$ cat src/rtl/digit_source_arbiter_if.sv
// Digit-source bus: NCH packed producer words in, one selected display word out.
interface digit_source_arbiter_if #(
    parameter int NCH     = 2,
    parameter int DIGIT_W = 5
);
    localparam int CH_W = $clog2(NCH);

    logic [NCH*DIGIT_W-1:0] ch_data;
    logic [NCH-1:0]         ch_valid;
    logic [1:0]             mode;
    logic [CH_W-1:0]        sel;
    logic [DIGIT_W-1:0]     digit_holder;
    logic [CH_W-1:0]        active_ch;
    logic                   updated;

    modport master (
        output ch_data, ch_valid, mode, sel,
        input  digit_holder, active_ch, updated
    );

    modport slave (
        input  ch_data, ch_valid, mode, sel,
        output digit_holder, active_ch, updated
    );
endinterface

$ cat src/rtl/digit_source_arbiter.sv
// Selects one of NCH digit producers for the 7-segment driver.
// Modes: manual, last-event, auto-rotate, freeze.
module digit_source_arbiter #(
    parameter int NCH     = 2,
    parameter int DIGIT_W = 5,
    parameter int DWELL   = 100000000
) (
    input  logic                  CLK100MHZ,
    input  logic                  CPU_RESET,
    digit_source_arbiter_if.slave bus
);
    localparam int CH_W  = $clog2(NCH);
    localparam int CNT_W = $clog2(DWELL);

    typedef enum logic [1:0] {
        MODE_MANUAL = 2'b00,
        MODE_LAST   = 2'b01,
        MODE_ROTATE = 2'b10,
        MODE_FREEZE = 2'b11
    } mode_e;

    mode_e              mode;
    logic [DIGIT_W-1:0] ch_word [NCH];
    logic [DIGIT_W-1:0] shadow  [NCH];
    logic [CNT_W-1:0]   cnt, cnt_nxt;
    logic [CH_W-1:0]    nxt;
    logic [DIGIT_W-1:0] nxt_digit;
    logic [DIGIT_W-1:0] digit_holder;
    logic [CH_W-1:0]    active_ch;
    logic               updated;
    logic               dwell_end;

    assign mode = mode_e'(bus.mode);

    for (genvar g = 0; g < NCH; g++) begin : g_ch
        assign ch_word[g] = bus.ch_data[g*DIGIT_W +: DIGIT_W];

        // Shadows keep capturing in every mode, freeze included.
        always_ff @(posedge CLK100MHZ) begin
            if (CPU_RESET)
                shadow[g] <= '0;
            else if (bus.ch_valid[g])
                shadow[g] <= ch_word[g];
        end
    end

    assign dwell_end = (cnt == CNT_W'(DWELL - 1));

    always_comb begin
        nxt     = active_ch;
        cnt_nxt = '0;
        case (mode)
            MODE_MANUAL: begin
                if (int'(bus.sel) < NCH)
                    nxt = bus.sel;
            end
            MODE_LAST: begin
                // Descending scan so the lowest strobing index is written last.
                for (int i = NCH - 1; i >= 0; i--)
                    if (bus.ch_valid[i])
                        nxt = CH_W'(i);
            end
            MODE_ROTATE: begin
                cnt_nxt = dwell_end ? '0 : cnt + 1'b1;
                if (dwell_end)
                    nxt = (active_ch == CH_W'(NCH - 1)) ? '0 : active_ch + 1'b1;
            end
            default: nxt = active_ch;
        endcase
        nxt_digit = bus.ch_valid[nxt] ? ch_word[nxt] : shadow[nxt];
    end

    always_ff @(posedge CLK100MHZ) begin
        if (CPU_RESET) begin
            cnt          <= '0;
            active_ch    <= '0;
            digit_holder <= '0;
            updated      <= 1'b0;
        end else begin
            cnt <= cnt_nxt;
            if (mode != MODE_FREEZE) begin
                active_ch    <= nxt;
                digit_holder <= nxt_digit;
                updated      <= (nxt_digit != digit_holder) || (nxt != active_ch);
            end else begin
                updated      <= 1'b0;
            end
        end
    end

    assign bus.digit_holder = digit_holder;
    assign bus.active_ch    = active_ch;
    assign bus.updated      = updated;
endmodule

$ cat src/flat_wrapper.sv
// flat-port wrapper written by rule: the top's interface ports become plain ports
module digit_source_arbiter_flat 
#(
    parameter int NCH     = 2,
    parameter int DIGIT_W = 5,
    parameter int DWELL   = 100000000
)
  (CLK100MHZ, CPU_RESET, bus_ch_data, bus_ch_valid, bus_mode, bus_sel, bus_digit_holder, bus_active_ch, bus_updated);
  digit_source_arbiter_if #(.NCH(NCH), .DIGIT_W(DIGIT_W)) bus_i ();
  input  logic CLK100MHZ;
  input  logic CPU_RESET;
  input wire logic [$bits(bus_i.ch_data)-1:0] bus_ch_data;
  input wire logic [$bits(bus_i.ch_valid)-1:0] bus_ch_valid;
  input wire logic [$bits(bus_i.mode)-1:0] bus_mode;
  input wire logic [$bits(bus_i.sel)-1:0] bus_sel;
  output wire logic [$bits(bus_i.digit_holder)-1:0] bus_digit_holder;
  output wire logic [$bits(bus_i.active_ch)-1:0] bus_active_ch;
  output wire logic [$bits(bus_i.updated)-1:0] bus_updated;
  assign bus_i.ch_data = bus_ch_data;
  assign bus_i.ch_valid = bus_ch_valid;
  assign bus_i.mode = bus_mode;
  assign bus_i.sel = bus_sel;
  assign bus_digit_holder = bus_i.digit_holder;
  assign bus_active_ch = bus_i.active_ch;
  assign bus_updated = bus_i.updated;
  digit_source_arbiter #(.NCH(NCH), .DIGIT_W(DIGIT_W), .DWELL(DWELL)) u_core (.CLK100MHZ(CLK100MHZ), .CPU_RESET(CPU_RESET), .bus(bus_i));
endmodule
$ cat config.mk
export PLATFORM = ihp-sg13g2
export DESIGN_NAME = digit_source_arbiter_flat
export DESIGN_NICKNAME = d
export VERILOG_FILES = /design/src/rtl/digit_source_arbiter_if.sv /design/src/rtl/digit_source_arbiter.sv /design/src/flat_wrapper.sv
export SDC_FILE = /design/constraint.sdc
export NUM_CORES = 1
export LEC_CHECK = 0
export BUFFER_PORTS_ARGS = -buffer_cell sg13g2_buf_1
export CORE_ASPECT_RATIO = 1.2
export CORE_MARGIN = 18
export CORE_UTILIZATION = 45
export CTS_BUF_LIST = sg13g2_buf_16
export CTS_CLUSTER_DIAMETER = 60
export DETAILED_ROUTE_END_ITERATION = 6
export HOLD_SLACK_MARGIN = 0.1
export PLACE_DENSITY = 0.75
export SLEW_MARGIN = 15
export SYNTH_ARGS = -nofsm -noshare
export SYNTH_HDL_FRONTEND = slang
export SYNTH_SLANG_ARGS = --single-unit
$ cat constraint.sdc
create_clock -name CLK100MHZ -period 2.22 [get_ports CLK100MHZ]
set_input_delay 0.333 -clock CLK100MHZ [delete_from_list [all_inputs] [get_ports CLK100MHZ]]
set_output_delay 0.333 -clock CLK100MHZ [all_outputs]
set_load 0.05 [all_outputs]
After elaboration in Yosys (flattened, before gate mapping)

Memory sizes are Yosys's and may differ from the RTL's.
Index checks and enable logic that the tools add are counted.

Add/sub/neg operators: 2
Magnitude comparators: 2
Equal/unequal tests: 6
Muxes and demuxes: 21
Bitwise logic cells: 5
Reduce and logical (&&, ||, !) cells: 4

Operator list:

| cell                  | number |
|---|---|
| $mux 5                | 6 |
| $add 27x1->27 const B | 1 |
| $eq 27x27->1 const B  | 1 |
| $mux 1                | 14 |
| $ne 5x5->1            | 1 |
| $pmux 1 s3            | 1 |
| $reduce_or 3->1       | 1 |
| $eq 2x1->1 const B    | 1 |
| $eq 2x2->1 const B    | 1 |
| $ge 2x2->1 const B    | 1 |
| $logic_not 2->1       | 1 |
| $lt 1x2->1 const B    | 1 |
| $ne 2x2->1 const B    | 1 |
| $not 1->1             | 2 |
| $not 1->2             | 1 |
| $or 1x1->1            | 2 |
| $reduce_or 2->1       | 1 |
| $add 1x1->1 const B   | 1 |
| $logic_or 1x1->1      | 1 |
| $ne 1x1->1            | 1 |

Register bits: 34
RAM bits: 10
Memories kept: 1

Memory list:

| name          | depth | width | read ports | clocked after Yosys merged registers in | write ports | RTL line                   | source |
|---|---|---|---|---|---|---|---|
| u_core.shadow | 2     | 5     | 1          | 0                                       | 2           | digit_source_arbiter.sv:24 | `logic [DIGIT_W-1:0] shadow [NCH];` |

Depth between registers and ports, before layout

Gate-level depths: netlist (run 1).

Depth in word-level cells: 11
Gate-level depth with buffers: 10
Mapped depth without buffers: 8

Least setup slack after synthesis (run 1)

No wires, ideal clock.

Path kind: reg2reg
Start: register u_core.cnt[14]
End: register u_core.updated, in the netlist u_core.bus.updated
Arrival: 1,507 ps
Data required time: 2,089 ps
Path slack: 582 ps
Stages on the path, launching flop included: 10
Path buffers: 1
Path through: dfrbpq_1 nand4_1 nor4_2 nand4_1 a221oi_1 buf_4 mux2_2 xor2_1 nor4_1 a221oi_1

Longest elaborated chain between the ends: 10

RTL lines:

| item                                      | RTL line                   | source |
|---|---|---|
| start, declared                           | digit_source_arbiter.sv:25 | `logic [CNT_W-1:0] cnt, cnt_nxt;` |
| start signal, assigned                    | digit_source_arbiter.sv:80 | `cnt <= cnt_nxt;` |
| $eq 27x27->1 (*)                          | digit_source_arbiter.sv:47 | `assign dwell_end = (cnt == CNT_W'(DWELL - 1));` |
| $mux 1 (*)                                | digit_source_arbiter.sv:65 | `if (dwell_end)` |
| $pmux 1 s3 (*)                            | digit_source_arbiter.sv:52 | `case (mode)` |
| $not 1->2 (not written as such)           | digit_source_arbiter.sv:70 | `nxt_digit = bus.ch_valid[nxt] ? ch_word[nxt] : shadow[nxt];` |
| $mux 5 (not written as such) (3 in a row) | digit_source_arbiter.sv:70 |  |
| $mux 5                                    | digit_source_arbiter.sv:70 |  |
| $ne 5x5->1                                | digit_source_arbiter.sv:84 | `updated <= (nxt_digit != digit_holder) \|\| (nxt != active_ch);` |
| $logic_or 1x1->1 (*)                      | digit_source_arbiter.sv:84 |  |
| end signal, assigned                      | digit_source_arbiter.sv:84 |  |
| end, declared                             | digit_source_arbiter.sv:30 | `logic updated;` |

Mark *: on every way between the ends. The rest lies on a longest branch, timed or not. The select of a mux whose other input is x is not followed.
A chain may end at the register's enable or synchronous reset.

Worst setup path in the final report (run 1)

Start: register u_core.cnt[21]
End: register u_core.updated, in the netlist u_core.bus.updated

The elaborated chain is that of the path after synthesis.

==> impl_summary.log, run 1 <==
[metrics] run status: finished, final reports clean
[metrics] startpoint-to-endpoint class of the critical path: reg2reg
[metrics] row count: 27
[metrics] y dimension of the die: 139 um
[metrics] setup repair after global routing missed its margin: false
[metrics] fin crit share: 85.8%
[metrics] largest area contributor in the synthesized netlist: sg13g2_dfrbpq_1
[metrics] Die Area: roughly 17,000 sq um
[metrics] largest family of logic cells by synthesized area: simple AND/OR/NAND/NOR gates
[metrics] ant diodes: 0
[metrics] slowest stage cell on the critical path: sg13g2_nand4_1
[metrics] Min-Delay Startpoint: u_core.cnt[0]
[metrics] vias in the first global route: roughly 1,600
[metrics] number of library cell types mapped by synthesis: 28
[metrics] count of pins on the block boundary: 24
[metrics] number of max-slew violations in the final report: 0
[metrics] number of resized instances in the post-cts repair step: 0
[metrics] routed via count: between 1,500 and 2,000
[metrics] setup-violating endpoint count in the final report: 0
[metrics] final net count: 309
[metrics] WP data arrival: 1.93 ns
[metrics] fraction of final layout cells sized beyond drive strength 1: under 10%
[metrics] Starting Density: around 46%
[metrics] count of hold-fix buffers inserted at cts: 0
[metrics] global router's overall resource usage: under 10%
[metrics] worst-case reg-to-reg path depth: 9
[metrics] xor-xnor portion of the synthesized cell area: 10.9%
[metrics] clock period minus worst slack: ~1.9 ns
[metrics] Setup crit end kind: flop
[metrics] worst reg2reg endpoint: u_core.bus.updated
[metrics] Post-Route Hold Slack: 0.322 ns
[metrics] Die Span X: ~120 um
[metrics] buffer type at the clock tree root: sg13g2_buf_16
[metrics] post-detailed-route count of antenna-violating nets: 0
[metrics] Max Fanout on Critical Path: 8
[metrics] skew final: ~0.0035 ns
[metrics] total of fill cells in the finished design: 454
[metrics] Core ar.: approximately 8700 sq um
[metrics] number of instances in the synthesized netlist: around 220
[metrics] type of the most critical hold path: reg2reg
[metrics] post-synthesis instance area: about 4000 sq um
[metrics] cell class contributing the biggest share of worst-path delay: simple AND/OR/NAND/NOR gates
[metrics] CTS clock-pin slew for the worst setup and hold paths: roughly 0.020 ns
[metrics] number of antenna violations at the first check in global routing: 0
[metrics] Seq/Total Area, Yosys: between 50% and 60%
[metrics] area fraction in and, or, nand and nor cells after synthesis: between 20% and 30%
[metrics] insertion delay to the later sink of the worst-skew pair: 0.16 ns
[metrics] achievable clock frequency: roughly 520 MHz
[metrics] cell breakdown of the critical path: nand4_1, nor4_2, nand4_1, a221oi_1, buf_1, mux2_2, xor2_1, nor4_1, a221oi_1
[metrics] YS warnings: 1
[metrics] Relative slew margins: roughly 89%
[metrics] multiplexer share of the synthesized area: just over 7%
[metrics] largest net degree at the start of global routing: 9
[metrics] CTS tree: done
[metrics] synth top area cells: sg13g2_dfrbpq_1, sg13g2_xor2_1, sg13g2_nor2_1
[metrics] H-tree levels: 3
[metrics] relative area change from synthesis to final layout: 22.2%
[metrics] Final GP Congestion: about 0.44
[metrics] actual slew at the worst max-slew pin: 0.273 ns
[metrics] buffer and inverter count on the worst path: 1
[metrics] reg2reg setup slack: approximately 0.32 ns
[metrics] CTS buffer count: 9
[metrics] Sink Count: 44
[metrics] wire length per cell: 21.1 um
[metrics] Syn Area/Cell: 18.4 sq um
[metrics] initial drt markers: between 100 and 150
[metrics] total congestion overflow: 0
[metrics] launching point of the worst reg2reg path: u_core.cnt[21]
[metrics] Synth top area share: between 50% and 60%
[metrics] leakage power: 268 nW
[metrics] Final WS setup: approximately 0.32 ns
[metrics] detailed placer's ending HPWL: roughly 4600 um
[metrics] hold violation total from the final report: 0
[metrics] Max Root-Sink Buffers: 2
[metrics] DRC violations left: 0
[metrics] count of input and output buffers: 23
[metrics] compound-cell area share of the yosys netlist: 3.08%
[metrics] Maximum Capacitance Violations: 0
[metrics] wire length of the first global-routing pass: 9890 um
[metrics] tapcells inserted: 0
[metrics] final sum of negative setup slack: 0 ns
[metrics] delay of the slowest critical-path stage: roughly 0.27 ns
[metrics] hold path depth: 1
[metrics] number of buffers inserted to repair setup after CTS: 0
[metrics] element type at the critical path start: flop
[metrics] required time at the endpoint of the critical path: about 2.3 ns
[metrics] multi-input gate area in the final layout: between 1500 and 2000 sq um
[metrics] FF+latch area: about 2200 sq um
[metrics] Hold EP: u_core.cnt[0]
[metrics] total length of routed wires: approximately 6200 um
[metrics] number of max-fanout violations in the final report: 0
[metrics] via count normalized by instance count: around 5.5
[metrics] IR drop worst, VDD: 2.53 mV
[metrics] number of optimization iterations in the first detailed-route pass: 4
[metrics] power density over the cells: about 420 nW/um^2
[metrics] worst-case setup slack after placement: 0.340 ns
[metrics] Seq cells post-synth: 44
-- synth_stat cells --
| master | instances |
|---|---|
| sg13g2_buf_1 | 7 |
| sg13g2_nor4_1 | 3 |
| sg13g2_nor2_2 | 1 |
| sg13g2_and2_1 | 4 |
| sg13g2_buf_4 | 1 |
| sg13g2_xnor2_1 | 11 |
| sg13g2_nand4_1 | 8 |
| sg13g2_dfrbpq_1 | 44 |
| sg13g2_inv_1 | 4 |
| sg13g2_nor4_2 | 1 |
| sg13g2_or3_1 | 1 |
| sg13g2_nand2_1 | 18 |
| sg13g2_a21oi_1 | 7 |
| sg13g2_nand2b_1 | 2 |
| sg13g2_tiehi | 1 |
| sg13g2_xor2_1 | 19 |
| sg13g2_nor3_1 | 5 |
| sg13g2_a21o_1 | 1 |
| sg13g2_nand3b_1 | 1 |
| sg13g2_and3_1 | 2 |
| sg13g2_nor2b_1 | 14 |
| sg13g2_mux2_1 | 8 |
| sg13g2_nor2_1 | 30 |
| sg13g2_nand3_1 | 11 |
| sg13g2_a221oi_1 | 2 |
| sg13g2_mux2_2 | 7 |
| sg13g2_o21ai_1 | 2 |
| sg13g2_and4_1 | 2 |
-- stage by stage --
stage	utilization (%)	power (mW)	instances	instance area, sq um
after floorplan	-	1.20	260	4310
after global placement	51.1	1.23	281	4460
after detailed placement	51.1	1.23	281	4460
after CTS	56.1	2.07	294	4890
after global routing	56.1	2.11	294	4890
final	56.1	2.06	294	4890
-- worst max path at each step --
| stage | start | end | slack, ns | depth (start not counted) |
|---|---|---|---|---|
| after detailed placement | u_core.cnt[21] | u_core.bus.updated | 0.34 | 9 |
| after global placement | bus_mode[0] | u_core.bus.updated | 0.40 | 9 |
| after global routing | u_core.cnt[21] | u_core.bus.updated | 0.18 | 9 |
| after floorplan | u_core.cnt[14] | u_core.bus.updated | 0.58 | 9 |
| final | u_core.cnt[21] | u_core.bus.updated | 0.32 | 9 |
| after CTS | u_core.cnt[21] | u_core.bus.updated | 0.33 | 9 |
-- report_power, final --
group | total [mW] | internal, mW | switching, mW
Combinational | 0.115 | 0.0485 | 0.0666
Clock | 0.838 | 0.594 | 0.245
Sequential | 1.11 | 1.10 | 0.00867
Total | 2.06 | 1.74 | 0.320
-- per-layer routing --
layer	share of wire, %	vias to the layer above	routed length [um]	track usage, %
Metal5	0	-	0	0
Metal4	2.5	0	154	0
Metal3	37	24	2270	7.01
Metal2	61	702	3780	15.0
Metal1	-	879	-	-
-- cell type report --
class / count / area share (%)
repair buffers: 29 / 4.31
flip-flops and latches: 44 / 44.1
multi-input cells: 160 / 35.8
clock buffers: 9 / 8.35
clock inverters: 4 / 0.445
inverters: 4 / 0.445
tie cells: 44 / 6.53
-- cells by family (layout without fill, tap and decap cells) --
logic type,count (synthesis),after routing
other,1,44
muxes,15,15
buffers and inverters,12,46
xor gates and xnor gates,30,30
and+or+nand+nor,103,103
DFF,44,44
AOI/OAI and AO/OA,12,12
-- cell usage in the layout, fill, tap and decap left out, types with 3 or more instances in the layout --
cell type,netlist,routed
sg13g2_a21oi_1,7,7
sg13g2_nor3_1,5,5
sg13g2_xnor2_1,11,11
sg13g2_mux2_2,7,7
sg13g2_dfrbpq_1,44,44
sg13g2_xor2_1,19,19
sg13g2_nand3_1,11,11
sg13g2_buf_16,0,9
sg13g2_mux2_1,8,8
sg13g2_nor2b_1,14,14
sg13g2_and2_1,4,4
sg13g2_nand4_1,8,8
sg13g2_inv_1,4,8
sg13g2_buf_1,7,29
sg13g2_tiehi,1,44
sg13g2_nor4_1,3,3
sg13g2_nor2_1,30,30
sg13g2_nand2_1,18,18
-- registers in the layout, summed over array words and instances (netlist names) --
register                 cells
u_core.bus.digit_holder      5
u_core.cnt                  27
u_core.bus.active_ch         1
u_core.bus.updated           1
u_core.shadow               10
No activity file was read; power rests on OpenSTA's default activity.
==> run 2: changes to the inputs <==
--- a/config.mk
+++ b/config.mk
@@ -13,7 +13,7 @@
 export CTS_CLUSTER_DIAMETER = 60
 export DETAILED_ROUTE_END_ITERATION = 6
 export HOLD_SLACK_MARGIN = 0.1
-export PLACE_DENSITY = 0.75
+export PLACE_DENSITY = 0.64
 export SLEW_MARGIN = 15
 export SYNTH_ARGS = -nofsm -noshare
 export SYNTH_HDL_FRONTEND = slang
==> run 2 against run 1 <==
Clock skew rose by 0.00085 ns. First-iteration DRC count fell by 21%. Register-to-register slack improved by 0.02 ns. Critical path depth did not move. Sequential share of layout area fell by 0.065 points. Clock power barely moved. Count of clock-buffer cells in the layout did not move.
==> impl_summary.log, run 2 (synthesis results as in run 1) <==
[metrics] grt Metal4 use: 0% (unchanged)
[metrics] routed via count: 1,576 (-1.8%)
[metrics] run status: finished, final reports clean
[metrics] cell breakdown of the critical path: nand4_1, nor4_2, nand4_1, a221oi_1, buf_1, mux2_2, xor2_1, nor4_1, a221oi_1
[metrics] Setup crit end kind: flop
[metrics] buffer type at the clock tree root: sg13g2_buf_16
[metrics] Metal3 Use GR: 7.64% (+0.63 points)
[metrics] y dimension of the die: 139 um (unchanged)
[metrics] number of max-fanout violations in the final report: 0 (unchanged)
[metrics] CTS tree: done
[metrics] crit path launch: u_core.cnt[14]
[metrics] count of input and output buffers: 23 (unchanged)
[metrics] actual slew at the worst max-slew pin: 0.253 ns (-0.0204 ns)
[metrics] number of buffers inserted to repair setup after CTS: 0 (unchanged)
[metrics] ant diodes: 0 (unchanged)
[metrics] post-detailed-route count of antenna-violating nets: 0 (unchanged)
[metrics] fraction of final layout cells sized beyond drive strength 1: 6.10% (-0.021 points)
[metrics] launching point of the worst reg2reg path: u_core.cnt[14]
[metrics] number of max-slew violations in the final report: 0 (unchanged)
[metrics] final sum of negative setup slack: 0 ns (unchanged)
[metrics] Core ar.: 8720 sq um (unchanged)
[metrics] Die Span X: 122 um (unchanged)
[metrics] Most Used Layer, Global Route: Metal2
[metrics] count of pins on the block boundary: 24 (unchanged)
[metrics] hold violation total from the final report: 0 (unchanged)
[metrics] Sink Count: 44 (unchanged)
[metrics] via count normalized by instance count: 5.34 (-2.1%)
[metrics] largest net degree at the start of global routing: 9 (unchanged)
[metrics] Min-Delay Startpoint: u_core.bus.digit_holder[4]
[metrics] fin crit share: 85.0% (-0.78 points)
[metrics] skew final: 0.00438 ns (+0.000852 ns)
[metrics] CTS buffer count: 9 (unchanged)
[metrics] total congestion overflow: 0 (unchanged)
[metrics] slowest stage cell on the critical path: sg13g2_nand4_1
[metrics] leakage power: 259 nW (-3.2%)
[metrics] Post-Route Hold Slack: 0.319 ns (-0.00323 ns)
[metrics] CTS clock-pin slew for the worst setup and hold paths: 0.02 ns (about the same)
[metrics] type of the most critical hold path: reg2reg
[metrics] Starting Density: 45.9% (unchanged)
[metrics] insertion delay to the later sink of the worst-skew pair: 0.16 ns (about the same)
[metrics] number of resized instances in the post-cts repair step: 0 (unchanged)
[metrics] Max Fanout on Critical Path: 8 (unchanged)
[metrics] Max Root-Sink Buffers: 2 (unchanged)
[metrics] IR drop worst, VDD: 2.90 mV (+15%)
[metrics] wire length of the first global-routing pass: 9940 um (+0.52%)
[metrics] Maximum Capacitance Violations: 0 (unchanged)
[metrics] Die Area: 17,000 sq um (unchanged)
[metrics] largest registers in the final layout: u_core.cnt x27, u_core.shadow x10, u_core.bus.digit_holder x5
[metrics] initial drt markers: 86 (-21%)
[metrics] delay of the slowest critical-path stage: 0.24 ns (-0.03 ns)
[metrics] detailed placer's ending HPWL: 4660 um (+0.70%)
[metrics] row count: 27 (unchanged)
[metrics] number of antenna violations at the first check in global routing: 0 (unchanged)
[metrics] relative area change from synthesis to final layout: 22.4%
[metrics] global router's overall resource usage: 5.35% (+0.042 points)
[metrics] achievable clock frequency: 530 MHz (+0.92%)
[metrics] Metal2 GRT Util: 14.4% (-0.59 points)
[metrics] clock period minus worst slack: 1.89 ns (-0.0173 ns)
[metrics] final net count: 310 (+0.32%)
[metrics] setup-violating endpoint count in the final report: 0 (unchanged)
[metrics] number of optimization iterations in the first detailed-route pass: 4 (unchanged)
[metrics] power density over the cells: 422 nW/um^2 (about the same)
[metrics] top library cells by usage in the layout, fill and taps aside: sg13g2_dfrbpq_1, sg13g2_tiehi, sg13g2_nor2_1, sg13g2_buf_1, sg13g2_xor2_1
[metrics] Final GP Congestion: 0.436 (unchanged)
[metrics] required time at the endpoint of the critical path: 2.25 ns (about the same)
[metrics] startpoint-to-endpoint class of the critical path: reg2reg
[metrics] H-tree levels: 3 (unchanged)
[metrics] tapcells inserted: 0 (unchanged)
[metrics] element type at the critical path start: flop
[metrics] setup repair after global routing missed its margin: false
[metrics] DRC violations left: 0 (unchanged)
[metrics] max reg flops: 27 (unchanged)
[metrics] Most flops, register: u_core.cnt
[metrics] WP data arrival: 1.91 ns (-0.02 ns)
[metrics] wire length per cell: 20.6 um (-2.1%)
[metrics] vias in the first global route: 1,614 (-0.25%)
[metrics] count of hold-fix buffers inserted at cts: 0 (unchanged)
[metrics] Relative slew margins: 89.9% (+0.81 points)
[metrics] total length of routed wires: 6090 um (-1.8%)
## run 2: cell types whose count changed in the layout (fill, tap and decap cells not counted)
cell          before  now
sg13g2_buf_1      29   30
## run 2: cell type report
class / count / area [sq um]
timing repair buffer: 30 / 218
clock buffer: 9 / 408
clock inverter: 4 / 21.8
fill: 493 / 3820
sequential: 44 / 2160
tie: 44 / 319
inverter: 4 / 21.8
multi-input combinational: 160 / 1750
## run 2: critical path, delay by kind of cell (launching register included)
family                    cells  cell delay, ns
buffers and inverters         1            0.21
and+or+nand+nor               4            0.72
AOI/OAI and AO/OA             2            0.25
DFF                           1            0.22
xor gates and xnor gates      1            0.10
muxes                         1            0.23
## run 2: final timing paths
path                                              endpoint  slack, ns  depth (start not counted)
worst max-delay path                    u_core.bus.updated       0.33                          9
worst min-delay path            u_core.bus.digit_holder[4]       0.32                          2
worst max register to register          u_core.bus.updated       0.33                          9
worst min register to register  u_core.bus.digit_holder[4]       0.32                          2
## run 2: per-stage QoR
| step | area [sq um] | total power, mW | setup slack (ns) | util (%) | instances |
|---|---|---|---|---|---|
| 5_1_grt | 4900 | 2.13 | 0.107 | 56.1 | 295 |
| 3_5_place_dp | 4470 | 1.23 | 0.344 | 51.2 | 282 |
| 3_3_place_gp | 4470 | 1.23 | 0.384 | 51.2 | 282 |
| 4_1_cts | 4900 | 2.08 | 0.337 | 56.1 | 295 |
| 2_1_floorplan | 4310 | 1.20 | 0.582 | - | 260 |
| 6_report | 4900 | 2.06 | 0.332 | 56.1 | 295 |
## run 2: layer usage
metal	vias to the layer above	wire, um
Metal3	19	2440
Metal4	0	137
Metal1	875	-
Metal5	-	0
Metal2	682	3510
## run 2: where the power goes
| part | internal (mW) | switching (mW) |
|---|---|---|
| clock | 0.594 | 0.247 |
| sequential | 1.10 | 0.00846 |
| combinational | 0.0488 | 0.0668 |
| total | 1.74 | 0.322 |
